## src/rtl/mmio_bus_master.sv

```systemverilog
// mmio_bus_master: initiator side of the word-addressed peripheral bus.
// Takes one load/store request at a time and decodes it to DMEM or TIMER.
// It drives the selected slave and waits out the slave read latency.
// It returns one response pulse per request.
// Optional build macro: MISALIGN_TRAP_EN. When it is defined, misaligned
// half/word accesses take the error path. When it is undefined, the address
// bits [1:0] are ignored.
module mmio_bus_master #(
    parameter logic [31:0] DMEM_BASE  = 32'h0000_0000,
    parameter logic [31:0] TIMER_BASE = 32'h0000_1000,
    parameter int          READ_LAT   = 1
) (
    input  logic        CLK,
    input  logic        RST,
    input  logic        req_valid,
    output logic        req_ready,
    input  logic [31:0] req_addr,
    input  logic        req_we,
    input  logic [31:0] req_wdata,
    input  logic [2:0]  req_ld,
    input  logic [2:0]  req_st,
    output logic        rsp_valid,
    output logic [31:0] rsp_rdata,
    output logic        rsp_err,
    output logic [9:0]  A,
    output logic [31:0] WD,
    output logic        WE,
    output logic [2:0]  load_choice,
    output logic [2:0]  sw_choice,
    output logic        sel_dmem,
    output logic        sel_timer,
    input  logic [31:0] rd_dmem,
    input  logic [31:0] rd_timer
);

    // Load/store operation codes as seen on the bus.
    localparam logic [2:0] LD_LB  = 3'b001;
    localparam logic [2:0] LD_LBU = 3'b010;
    localparam logic [2:0] LD_LH  = 3'b011;
    localparam logic [2:0] LD_LHU = 3'b100;
    localparam logic [2:0] LD_LW  = 3'b111;
    localparam logic [2:0] ST_SB  = 3'b001;
    localparam logic [2:0] ST_SH  = 3'b010;
    localparam logic [2:0] ST_SW  = 3'b011;

    // WAIT lasts READ_LAT cycles. The counter starts at READ_LAT-1 and the
    // slave data is sampled when the counter reaches zero.
    localparam logic [1:0] CNT_INIT = 2'(READ_LAT - 1);

    typedef enum logic [1:0] {
        S_IDLE  = 2'd0,
        S_ISSUE = 2'd1,
        S_WAIT  = 2'd2,
        S_RESP  = 2'd3
    } state_t;

    function automatic logic ld_code_ok(input logic [2:0] code);
        logic ok;
        case (code)
            LD_LB, LD_LBU, LD_LH, LD_LHU, LD_LW: ok = 1'b1;
            default:                             ok = 1'b0;
        endcase
        return ok;
    endfunction

    function automatic logic st_code_ok(input logic [2:0] code);
        logic ok;
        case (code)
            ST_SB, ST_SH, ST_SW: ok = 1'b1;
            default:             ok = 1'b0;
        endcase
        return ok;
    endfunction

    state_t      state_q, state_d;
    logic [9:0]  word_q, word_d;
    logic        we_q, we_d;
    logic [31:0] wdata_q, wdata_d;
    logic [2:0]  ld_q, ld_d;
    logic [2:0]  st_q, st_d;
    logic        tgt_dmem_q, tgt_dmem_d;
    logic        tgt_timer_q, tgt_timer_d;
    logic        err_q, err_d;
    logic [31:0] rdata_q, rdata_d;
    logic [1:0]  cnt_q, cnt_d;

    logic hit_dmem;
    logic hit_timer;
    logic code_ok;
    logic misalign;
    logic req_err;
    logic bus_phase;

`ifdef MISALIGN_TRAP_EN
    // Flag half-word and word accesses whose byte offset breaks natural alignment.
    always_comb begin
        misalign = 1'b0;
        if (req_we) begin
            case (req_st)
                ST_SH:   misalign = req_addr[0];
                ST_SW:   misalign = |req_addr[1:0];
                default: misalign = 1'b0;
            endcase
        end else begin
            case (req_ld)
                LD_LH, LD_LHU: misalign = req_addr[0];
                LD_LW:         misalign = |req_addr[1:0];
                default:       misalign = 1'b0;
            endcase
        end
    end
`else
    // The byte offset plays no part: the access goes to word addr[11:2].
    logic unused_addr_lsbs;
    assign unused_addr_lsbs = &{1'b0, req_addr[1:0]};
    assign misalign         = 1'b0;
`endif

    // Decode the window and check the request. DMEM has priority, so the
    // selects stay one-hot even if both bases are set to the same window.
    always_comb begin
        hit_dmem  = (req_addr[31:12] == DMEM_BASE[31:12]);
        hit_timer = !hit_dmem && (req_addr[31:12] == TIMER_BASE[31:12]);
        code_ok   = req_we ? st_code_ok(req_st) : ld_code_ok(req_ld);
        req_err   = !(hit_dmem || hit_timer) || !code_ok || misalign;
    end

    // Next-state logic for the transaction sequencer and the request/response registers.
    always_comb begin
        state_d     = state_q;
        word_d      = word_q;
        we_d        = we_q;
        wdata_d     = wdata_q;
        ld_d        = ld_q;
        st_d        = st_q;
        tgt_dmem_d  = tgt_dmem_q;
        tgt_timer_d = tgt_timer_q;
        err_d       = err_q;
        rdata_d     = rdata_q;
        cnt_d       = cnt_q;

        case (state_q)
            S_IDLE: begin
                if (req_valid) begin
                    word_d  = req_addr[11:2];
                    we_d    = req_we;
                    wdata_d = req_we ? req_wdata : 32'h0;
                    ld_d    = req_we ? 3'b000 : req_ld;
                    st_d    = req_we ? req_st : 3'b000;
                    rdata_d = 32'h0;
                    err_d   = req_err;
                    if (req_err) begin
                        // Errors never reach the bus: no select is recorded.
                        tgt_dmem_d  = 1'b0;
                        tgt_timer_d = 1'b0;
                        state_d     = S_RESP;
                    end else begin
                        tgt_dmem_d  = hit_dmem;
                        tgt_timer_d = hit_timer;
                        state_d     = S_ISSUE;
                    end
                end
            end

            S_ISSUE: begin
                if (we_q) begin
                    state_d = S_RESP;
                end else begin
                    cnt_d   = CNT_INIT;
                    state_d = S_WAIT;
                end
            end

            S_WAIT: begin
                if (cnt_q == 2'd0) begin
                    rdata_d = tgt_dmem_q ? rd_dmem : rd_timer;
                    state_d = S_RESP;
                end else begin
                    cnt_d = cnt_q - 2'd1;
                end
            end

            S_RESP: begin
                state_d = S_IDLE;
            end

            default: begin
                state_d = S_IDLE;
            end
        endcase
    end

    // State and request registers. Reset aborts any transaction in flight.
    always_ff @(posedge CLK) begin
        if (RST) begin
            state_q     <= S_IDLE;
            word_q      <= 10'h0;
            we_q        <= 1'b0;
            wdata_q     <= 32'h0;
            ld_q        <= 3'b000;
            st_q        <= 3'b000;
            tgt_dmem_q  <= 1'b0;
            tgt_timer_q <= 1'b0;
            err_q       <= 1'b0;
            rdata_q     <= 32'h0;
            cnt_q       <= 2'd0;
        end else begin
            state_q     <= state_d;
            word_q      <= word_d;
            we_q        <= we_d;
            wdata_q     <= wdata_d;
            ld_q        <= ld_d;
            st_q        <= st_d;
            tgt_dmem_q  <= tgt_dmem_d;
            tgt_timer_q <= tgt_timer_d;
            err_q       <= err_d;
            rdata_q     <= rdata_d;
            cnt_q       <= cnt_d;
        end
    end

    // Bus and response outputs, decoded from the registered state only.
    // All bus signals are zero outside ISSUE/WAIT. The write strobe lives in
    // ISSUE only and always comes with exactly one select.
    always_comb begin
        bus_phase   = (state_q == S_ISSUE) || (state_q == S_WAIT);
        req_ready   = (state_q == S_IDLE);
        sel_dmem    = bus_phase && tgt_dmem_q;
        sel_timer   = bus_phase && tgt_timer_q;
        A           = bus_phase ? word_q : 10'h0;
        WE          = (state_q == S_ISSUE) && we_q && (tgt_dmem_q ^ tgt_timer_q);
        WD          = ((state_q == S_ISSUE) && we_q) ? wdata_q : 32'h0;
        load_choice = (bus_phase && !we_q) ? ld_q : 3'b000;
        sw_choice   = ((state_q == S_ISSUE) && we_q) ? st_q : 3'b000;
        rsp_valid   = (state_q == S_RESP);
        rsp_err     = (state_q == S_RESP) && err_q;
        rsp_rdata   = (state_q == S_RESP) ? rdata_q : 32'h0;
    end

endmodule

```

## config.mk

```make
export PLATFORM = asap7
export DESIGN_NAME = mmio_bus_master
export DESIGN_NICKNAME = d
export VERILOG_FILES = /design/src/rtl/mmio_bus_master.sv
export SDC_FILE = /design/constraint.sdc
export NUM_CORES = 1
export LEC_CHECK = 0
export ABC_AREA = 1
export BUFFER_PORTS_ARGS = -buffer_cell BUFx3_ASAP7_75t_R
export CORE_MARGIN = 3
export CORE_UTILIZATION = 29
export CORNER = TC
export DETAILED_ROUTE_END_ITERATION = 8
export PLACE_DENSITY = 0.54
export REMOVE_ABC_BUFFERS = 1
export SLEW_MARGIN = 20
export SYNTH_ARGS = -nofsm -noshare
export SYNTH_HDL_FRONTEND = slang
export SYNTH_SLANG_ARGS = --single-unit
export TNS_END_PERCENT = 5
```

## constraint.sdc

```tcl
# times in ps, capacitances in fF
create_clock -name CLK -period 450 [get_ports CLK]
set_clock_uncertainty 5 [all_clocks]
set_input_delay 90 -clock CLK [delete_from_list [all_inputs] [get_ports CLK]]
set_output_delay 90 -clock CLK [all_outputs]
set_load 3 [all_outputs]
```

==> metrics.txt, run 1 <==
largest family of logic cells by synthesized area compound AO/OA/AOI/OAI gates; vias in the first global route 5603; Final period util 93.4%; final-report hold violation count 0; Worst Hold End st_q[1]$_SDFFE_PP0P_; CP arrival 325 ps; H-tree lvl count 3; Die Area 459 sq um; Filler cells 1182; vias per cell 6.31; Routed M2 length 640 microns; Final nets 889; # DRC 0; hold path cells 3; minimum clock period 420 ps; I/O Pins 224; CTS Buf Count 9; Setup TNS Final 0 ps; row count 56; reg-to-reg startpoint state_q[0]$_SDFFE_PP0P_; Core ar. 233 sq um; final WL 2.19 mm; number of max-cap violations 0; CTS hold repair buffers 0; buffers added on ports 221; CTS root buffer BUFx4; Seq/Total Area, Yosys 37.1%; adder-cell share of the synthesized area 0%; synthesized instance count 552; WL/cell 2.53 microns; Util after Layout 39.2%; antenna-violating nets left 0; Slew @ Worst Pin 130 ps; Synth Warn # 1; simple-gate share of the synthesized area 22.6%; xor and xnor area share after synthesis 0.232%; crit-path max FO 35; die width 21.4 microns; share of layout cells above drive strength 1 58.3%; synth unique cells 27; hpwl dp 1.79 mm; DR pass1 iterations 3; Setup CP Type reg2out; DIE HEIGHT 21.4 microns; synthesized area per cell 0.125 sq um; Num Clock Sinks 88; power density over the cells 6260 nW/um^2; M3 WL 899 microns; Final Max Slew Viols 0; GPL Wtd Cong 0.527; max_slew headroom 59.3%; CP Data Required Time 355 ps; diodes inserted 0; WL M4 267 microns; Initial Utilization 29.7%; fmax 2380 MHz; leak pwr 91.5 nW; RSZ-0062 raised after global routing no; via count of the routed design 5474; most frequent cells in the layout 230 x BUFx3, 97 x OA21x2, 87 x DFFHQNx1, 71 x AND2x2, 62 x NOR2x1; reg2reg end wdata_q[12]$_SDFFE_PP0P_; number of synthesized register bits 88; R2R depth 5; status finished, final reports clean; pin count of the biggest net entering global routing 51; compound-gate portion of the synthesized area 31.5%; CTS tree built; CP endpoint kind primary output; R2R setup slack 117 ps; insertion delay to the later sink of the worst-skew pair 65 ps; GRT Overall Usage 5.67%; Max VDD drop 1.83 mV; Area Overhead vs Synth 31.9%; CTS Buffer Depth 2; Clk pin slew, worst setup/hold paths 27 ps; CP startpoint kind register; Congestion Overflow GR 0; mapped cell area 69.1 sq um; global-route wire length before repair 3.21 mm; Worst Hold Class in2reg; # setup viols final 0; Hold Startpoint req_st[1]; DR iter-0 viols 71; most common cell after layout, fill and taps aside BUFx3
==> synthesized netlist by cell type <==
library cell / n / share of area, %
BUFx2: 33 / 3.5
OAI21x1: 1 / 0.17
OR5x1: 1 / 0.17
AND2x4: 1 / 0.21
NAND3x2: 1 / 0.42
AOI21x1: 41 / 6.9
OR3x2: 1 / 0.15
XOR2x2: 1 / 0.23
NOR2x1: 62 / 7.8
NAND2x1: 24 / 3.0
NOR2x2: 1 / 0.21
AO21x1: 8 / 1.0
AOI211x1: 1 / 0.25
DFFHQNx1: 88 / 37
OA21x2: 97 / 14
NAND3x1: 3 / 0.70
AND3x1: 5 / 0.63
INVx2: 1 / 0.084
INVx1: 50 / 3.2
BUFx6f: 4 / 0.84
AO21x2: 1 / 0.15
NAND2x2: 1 / 0.21
AND2x2: 71 / 9.0
INVx4: 1 / 0.13
AO22x1: 33 / 6.3
OA211x2: 14 / 2.4
BUFx3: 7 / 0.89
==> report_power, final <==
group | leakage [nW] | internal [mW] | switching [mW]
combinational | 69.3 | 0.0780 | 0.0659
sequential | 19.7 | 0.258 | 0.0145
clock | 2.44 | 0.0679 | 0.0857
==> cell type report <==
cell class                 count  area [sq um]  share of cell area (%)
clock buffer                  11          1.47                    1.62
clock inverter                 5         0.437                   0.480
inverter                      52          2.35                    2.58
multi-input combinational    368          37.5                    41.2
sequential                    88          25.7                    28.2
tap                          112          3.27                    3.58
timing repair buffer         232          20.4                    22.4
==> worst max-delay path, cell delays in order, from the launching register on <==
cell and delay [ps]:
DFFHQNx2 87, INVx4 16, NAND2x1 15, NOR2x1 24
BUFx3 52, AND2x2 35, BUFx3 21
==> state kept, by name, summed over array words and instances (netlist names) <==
| signal | cells |
|---|---|
| cnt_q | 2 |
| word_q | 10 |
| we_q | 1 |
| tgt_dmem_q | 1 |
| err_q | 1 |
| rdata_q | 32 |
| state_q | 2 |
| ld_q | 3 |
| tgt_timer_q | 1 |
| st_q | 3 |
| wdata_q | 32 |
==> layer usage <==
| metal | up-vias | GRT usage, % | part of all wire [%] |
|---|---|---|---|
| M3 | 299 | 10.1 | 41 |
| M1 | 2217 | - | - |
| M7 | - | 0 | 0 |
| M5 | 8 | 5.72 | 18 |
| M6 | 2 | 0 | 0 |
| M4 | 219 | 3.58 | 12 |
| M2 | 2729 | 8.94 | 29 |
==> through the flow <==
step	total power, mW	cells	hold WS [ps]	instance area [sq um]	worst slack (ps)
after CTS	0.576	868	37.0	91.1	13.4
after global placement	0.426	852	49.9	89.2	94.2
after global routing	0.591	868	33.6	91.1	10.9
after detailed placement	0.428	852	50.8	89.2	91.2
final	0.570	868	40.0	91.1	29.7
after floorplan	0.375	508	48.6	65.5	16.1
==> worst max-delay path by stage <==
stage                            startpoint       to  slack, ps
floorplan           state_q[0]$_SDFFE_PP0P_  rsp_err         16
global placement    state_q[0]$_SDFFE_PP0P_   WD[24]         94
detailed placement  state_q[0]$_SDFFE_PP0P_   WD[19]         91
CTS                 state_q[0]$_SDFFE_PP0P_   WD[19]         13
global route        state_q[0]$_SDFFE_PP0P_   WD[24]         11
finish              state_q[0]$_SDFFE_PP0P_   WD[19]         30
==> kinds of logic (layout without fill, tap and decap cells) <==
kind of cell           count (synthesis)  after routing
AO/OA/AOI/OAI                        196            196
XOR/XNOR                               1              1
buffers and inverters                 96            300
flip-flops                            88             88
AND/OR/NAND/NOR                      171            171
==> what timing repair did <==
action	4_1_cts	5_1_grt
setup buffers	0	0
setup endpoints to repair	0	20
resized for setup	0	1
Power figures use the tool's default switching activity.
==> run 2, diff against run 1 <==
Settings changed: PLACE_DENSITY 0.54 to not set.
Clock period 450 ps to 380 ps, I/O delays scaled along.
==> run 2 against run 1 <==
Sequential cell count unchanged. Final area increased by 1.2%. Global-route usage fell by 0.077 points. Clock power is 42% higher. Register-to-register slack worse by 68 ps. Sequential share of layout area shrank 0.34 points.
==> metrics.txt, run 2 (same netlist as run 1, synthesis figures left out) <==
reg-to-reg startpoint state_q[0]$_SDFFE_PP0P_; # DRC 0; Hold Startpoint req_st[1]; DR pass1 iterations 4; WL/cell 2.47 microns; CTS root buffer BUFx4; crit-path max cell delay 76 ps; Num Clock Sinks 88; Max VDD drop 2.13 mV; dpl cell area 89.4 sq um; Worst path slowest cell DFFHQNx2; H-tree lvl count 3; crit-path max FO 17; hpwl dp 1.74 mm; Core ar. 233 sq um; Switching Power 193 uW; Sw Share 27.1%; vias in the first global route 5299; most common cell after layout, fill and taps aside BUFx3; Placement Setup Slack 41.5 ps; buffers added on ports 221; hold path cells 3; Filler cells 1193; Seq pwr share 45.2%; Worst Hold End st_q[1]$_SDFFE_PP0P_; Clk pin slew, worst setup/hold paths 27 ps; RSZ-0062 raised after global routing yes; CTS Buf Count 9; reg2reg end we_q$_SDFFE_PP0P_; Post-Place Cells 853; status finished, final reports clean; DR iter-0 viols 114; internal power 520 uW; Initial Utilization 29.7%; power density over the cells 7730 nW/um^2; CTS Buffer Depth 2; number of max-cap violations 0; Die Area 459 sq um; die width 21.4 microns; Clk pwr share 30.5%; Setup CP Type reg2out; M3 Use GR 9.54%; most used cell, CP NOR2x1; GPL Wtd Cong 0.526; final-report hold violation count 0; global-route wire length before repair 3.13 mm; R2R depth 7; Logic pwr share 24.3%; vias per cell 6.22; fmax 2720 MHz; Cell Count, Final, Fillers Out 871; Final nets 892; Area Overhead vs Synth 33.5%; diodes inserted 0; DIE HEIGHT 21.4 microns; I/O Pins 224; CP arrival 286 ps; GRT busiest layer M2; finished layout cell area 92.2 sq um; Final Max Slew Viols 0; leak pwr 93.6 nW; # setup viols final 0; share of layout cells above drive strength 1 58.8%; CP Data Required Time 299 ps; CP endpoint kind primary output; minimum clock period 367 ps; via count of the routed design 5421; antenna-violating nets left 0; Slew @ Worst Pin 164 ps; R2R setup slack 50 ps; GRT Overall Usage 5.59%; final WL 2.16 mm; pin count of the biggest net entering global routing 49; GR Util M2 9.63%; row count 56; Congestion Overflow GR 0; CTS tree built; max_slew headroom 48.8%; Final WS setup 12.6 ps; CP startpoint kind register; grt M4 use 3.96%; crit path cell chain NOR2x1 > INVx4 > BUFx6f > NOR2x1 > BUFx3; Final period util 96.7%; Worst Hold Class in2reg; most frequent cells in the layout 230 x BUFx3, 97 x OA21x2, 87 x DFFHQNx1, 70 x AND2x2, 61 x NOR2x1; biggest regs rdata_q x32, wdata_q x32, word_q x10; insertion delay to the later sink of the worst-skew pair 66 ps
## run 2: through the flow
| step | setup TNS [ps] | utilization (%) | hold WS, ps | power, mW |
|---|---|---|---|---|
| floorplan | -1316 | - | 48.6 | 0.445 |
| global placement | 0 | 38.4 | 49.7 | 0.506 |
| detailed placement | 0 | 38.4 | 50.2 | 0.507 |
| CTS | 0 | 39.6 | 23.5 | 0.720 |
| global route | -7.00 | 39.6 | 22.3 | 0.738 |
| finish | 0 | 39.6 | 25.8 | 0.713 |
## run 2: power by group through the flow
| stage | Combinational, mW | Sequential [mW] | Clock (mW) |
|---|---|---|---|
| 2_1_floorplan | 0.112 | 0.333 | 0 |
| 3_3_place_gp | 0.172 | 0.334 | 0 |
| 3_5_place_dp | 0.172 | 0.334 | 0 |
| 4_1_cts | 0.175 | 0.322 | 0.223 |
| 5_1_grt | 0.183 | 0.324 | 0.232 |
| 6_report | 0.173 | 0.322 | 0.218 |
## run 2: worst max-delay path: cells and delay by family (launching register included)
family	cells	cell delay, ps
buf+inv	3	88
flops	1	76
simple gates	2	47
## run 2: area by class of cell
cell class	instances	area [sq um]	share of cell area [%]
clock buffer	15	2.30	2.50
clock inverter	1	0.102	0.111
inverter	52	2.39	2.59
multi-input combinational	368	37.6	40.8
sequential	88	25.7	27.8
tap	112	3.27	3.54
timing repair buffer	235	20.8	22.6
## run 2: worst max path at each step
stage                            start        endpoint  slack, ps  cells after the start
4_1_cts        state_q[0]$_SDFFE_PP0P_  load_choice[0]        0.5                      6
2_1_floorplan  state_q[0]$_SDFFE_PP0P_         rsp_err        -40                      3
6_report       state_q[0]$_SDFFE_PP0P_   rsp_rdata[17]         13                      5
3_5_place_dp   state_q[0]$_SDFFE_PP0P_          WD[15]         41                      6
3_3_place_gp   state_q[0]$_SDFFE_PP0P_          WD[12]         42                      6
5_1_grt        state_q[0]$_SDFFE_PP0P_   rsp_rdata[17]         -2                      5
## run 2: metal layers
metal	part of all wire [%]	wire length (microns)	up-vias
M1	-	-	2223
M2	31	669	2726
M3	40	866	300
M4	14	300	170
M5	15	318	2
M6	0	0	0
M7	0	0	-
## run 2: repair_timing
action / CTS / global route
hold buffers: 0 / 0
endpoints found under the setup margin: 74 / 20
pin swaps: 0 / 2
setup buffers: 2 / 0
resized for setup: 4 / 3
==> run 3, diff against run 2 <==
Settings changed: ABC_AREA 1 to not set.
==> run 3 against run 2 <==
Clock power is 12% lower. Non-clock buffer count increased by 6. Critical path type unchanged. Critical path depth did not move. Total power is 8.5% lower.
==> metrics.txt, run 3 <==
Most used DFF post-synth DFFHQNx1; # setup viols final 0; M3 Use GR 8.42%; Clk pin slew, worst setup/hold paths 31 ps; CTS root buffer BUFx4; leak pwr 98.1 nW; GPL Wtd Cong 0.524; pin count of the biggest net entering global routing 52; crit-path max cell delay 68 ps; synthesized instance count 616; dominant cells by area after synthesis DFFHQNx1 35%, OA21x2 15%, NOR2x1 11%; CP arrival 288 ps; RSZ-0062 raised after global routing yes; Worst path slowest cell DFFHQNx1; Worst Hold Class in2reg; area of the multi-input gates 40.9 sq um; via count of the routed design 6150; Area Overhead vs Synth 28.9%; final WL 2.45 mm; I/O Pins 224; CP endpoint kind primary output; antenna-violating nets left 0; largest area contributor in the netlist DFFHQNx1; Max VDD drop 1.99 mV; total power 652 uW; number of synthesized register bits 88; CTS hold repair buffers 0; Critical Path Stages 5; WL/cell 2.64 microns; Slew @ Worst Pin 144 ps; CTS tree built; fmax 2710 MHz; Buf+Inv Stages, Crit Path 3; share of layout cells above drive strength 1 56.1%; Initial Utilization 29.7%; Final nets 947; CP startpoint kind register; # DRC 0; Seq/Total Area, Yosys 34.6%; GRT Overall Usage 5.87%; insertion delay to the later sink of the worst-skew pair 67 ps; crit path cell chain OR2x2 > INVx1 > BUFx4f > AND2x2 > BUFx3; number of max-cap violations 0; hpwl dp 1.85 mm; diodes inserted 0; power density over the cells 6820 nW/um^2; vias per cell 6.62; top cell type's share of synthesized area 34.6%; global-route wire length before repair 3.53 mm; GRT busiest layer M2; register area 25.7 sq um; asr flop ratio synth 0%; Setup CP Type reg2out; max_slew headroom 55.0%; Final period util 97.0%; row count 58; Congestion Overflow GR 0; CTS Buf Count 9; crit-path max FO 34; reg-to-reg startpoint state_q[1]$_SDFFE_PP0P_; Core ar. 249 sq um; DR iter-0 viols 139; most common cell after layout, fill and taps aside BUFx3; Hold Worst Slack 17.0 ps; CP Data Required Time 299 ps; status finished, final reports clean; H-tree lvl count 3; biggest regs rdata_q x32, wdata_q x32, word_q x10; GR Util M2 12.7%; R2R setup slack 97 ps; R2R depth 5; Final Max Slew Viols 0; crit path to rsp_rdata[2]; die width 22.0 microns; crit path from state_q[1]$_SDFFE_PP0P_; most frequent cells in the layout 236 x BUFx3, 106 x OA21x2, 92 x NOR2x1, 87 x DFFHQNx1, 65 x AND2x2; grt M4 use 5.33%; Filler cells 1240; synthesized area per cell 0.120 sq um; Synth Warn # 1; DIE HEIGHT 22.0 microns; DR pass1 iterations 3; CTS Buffer Depth 2; most frequent cells after synthesis 106 x OA21x2, 92 x NOR2x1, 88 x DFFHQNx1, 65 x AND2x2, 43 x INVx1; synth unique cells 31; buffers added on ports 221; minimum clock period 369 ps; Die Area 484 sq um; reg2reg end wdata_q[0]$_SDFFE_PP0P_; Num Clock Sinks 88; mapped cell area 74.2 sq um; vias in the first global route 5729; delay-heaviest family, CP simple AND/OR/NAND/NOR gates; count leader, synth OA21x2; final-report hold violation count 0
run 3: worst reg2reg max path, stage by stage (launching register included):
cell and delay (ps):
DFFHQNx1 68, BUFx3 34, AND3x4 52, BUFx10 52, AND3x1 40, OA21x2 21
run 3: timing repair:
item | CTS | global route
gates resized for setup | 4 | 1
pin swaps | 0 | 0
endpoints found under the setup margin | 64 | 43
setup buffers | 0 | 1
run 3: logic make-up (layout without fill, tap and decap cells):
logic type | count (synthesis) | in the layout | synth area share (%)
compound gates | 158 | 158 | 21.7
xor+xnor | 3 | 3 | 0.649
buf+inv | 105 | 302 | 10.3
flops | 88 | 88 | 34.6
simple gates | 262 | 262 | 32.8
run 3: final cells by class:
cell class              count  share of cell area [%]
well taps                 116                    3.54
multi-input cells         423                    42.8
inverters                  46                    2.20
repair buffers            241                    22.4
clock inverters             4                   0.640
clock buffers              11                    1.63
flip-flops and latches     88                    26.9
run 3: per-stage QoR:
| step | instance area, sq um | std cells | util [%] | setup slack (ps) | TNS, ps |
|---|---|---|---|---|---|
| floorplan | 68.6 | 557 | - | -89.2 | -3537 |
| global placement | 93.3 | 913 | 37.4 | 67.9 | 0 |
| detailed placement | 93.3 | 913 | 37.4 | 67.4 | 0 |
| CTS | 95.5 | 928 | 38.3 | 0.962 | 0 |
| global route | 95.6 | 929 | 38.3 | -2.72 | -6.12 |
| finish | 95.6 | 929 | 38.3 | 11.2 | 0 |
run 3: how the worst min path moves through the flow:
stage | cells after the start | startpoint | slack [ps] | end
after global placement | 1 | err_q$_SDFFE_PP0P_ | 58 | err_q$_SDFFE_PP0P_
after detailed placement | 1 | err_q$_SDFFE_PP0P_ | 59 | err_q$_SDFFE_PP0P_
after global routing | 2 | RST | 14 | err_q$_SDFFE_PP0P_
after CTS | 2 | RST | 15 | err_q$_SDFFE_PP0P_
final | 2 | RST | 17 | err_q$_SDFFE_PP0P_
after floorplan | 1 | err_q$_SDFFE_PP0P_ | 55 | err_q$_SDFFE_PP0P_
run 3: power breakdown:
group	leakage [nW]	switching, mW	internal (mW)
Combinational	75.9	0.0735	0.0838
Sequential	19.6	0.00906	0.294
Clock	2.58	0.105	0.0865
run 3: per-layer routing:
layer  routed length [microns]  part of all wire [%]  up-vias
M7                           0                     0        -
M6                           0                     0        0
M5                         200                   8.2        0
M4                         458                    19      129
M3                         851                    35      419
M2                         940                    38     3130
M1                           -                     -     2472
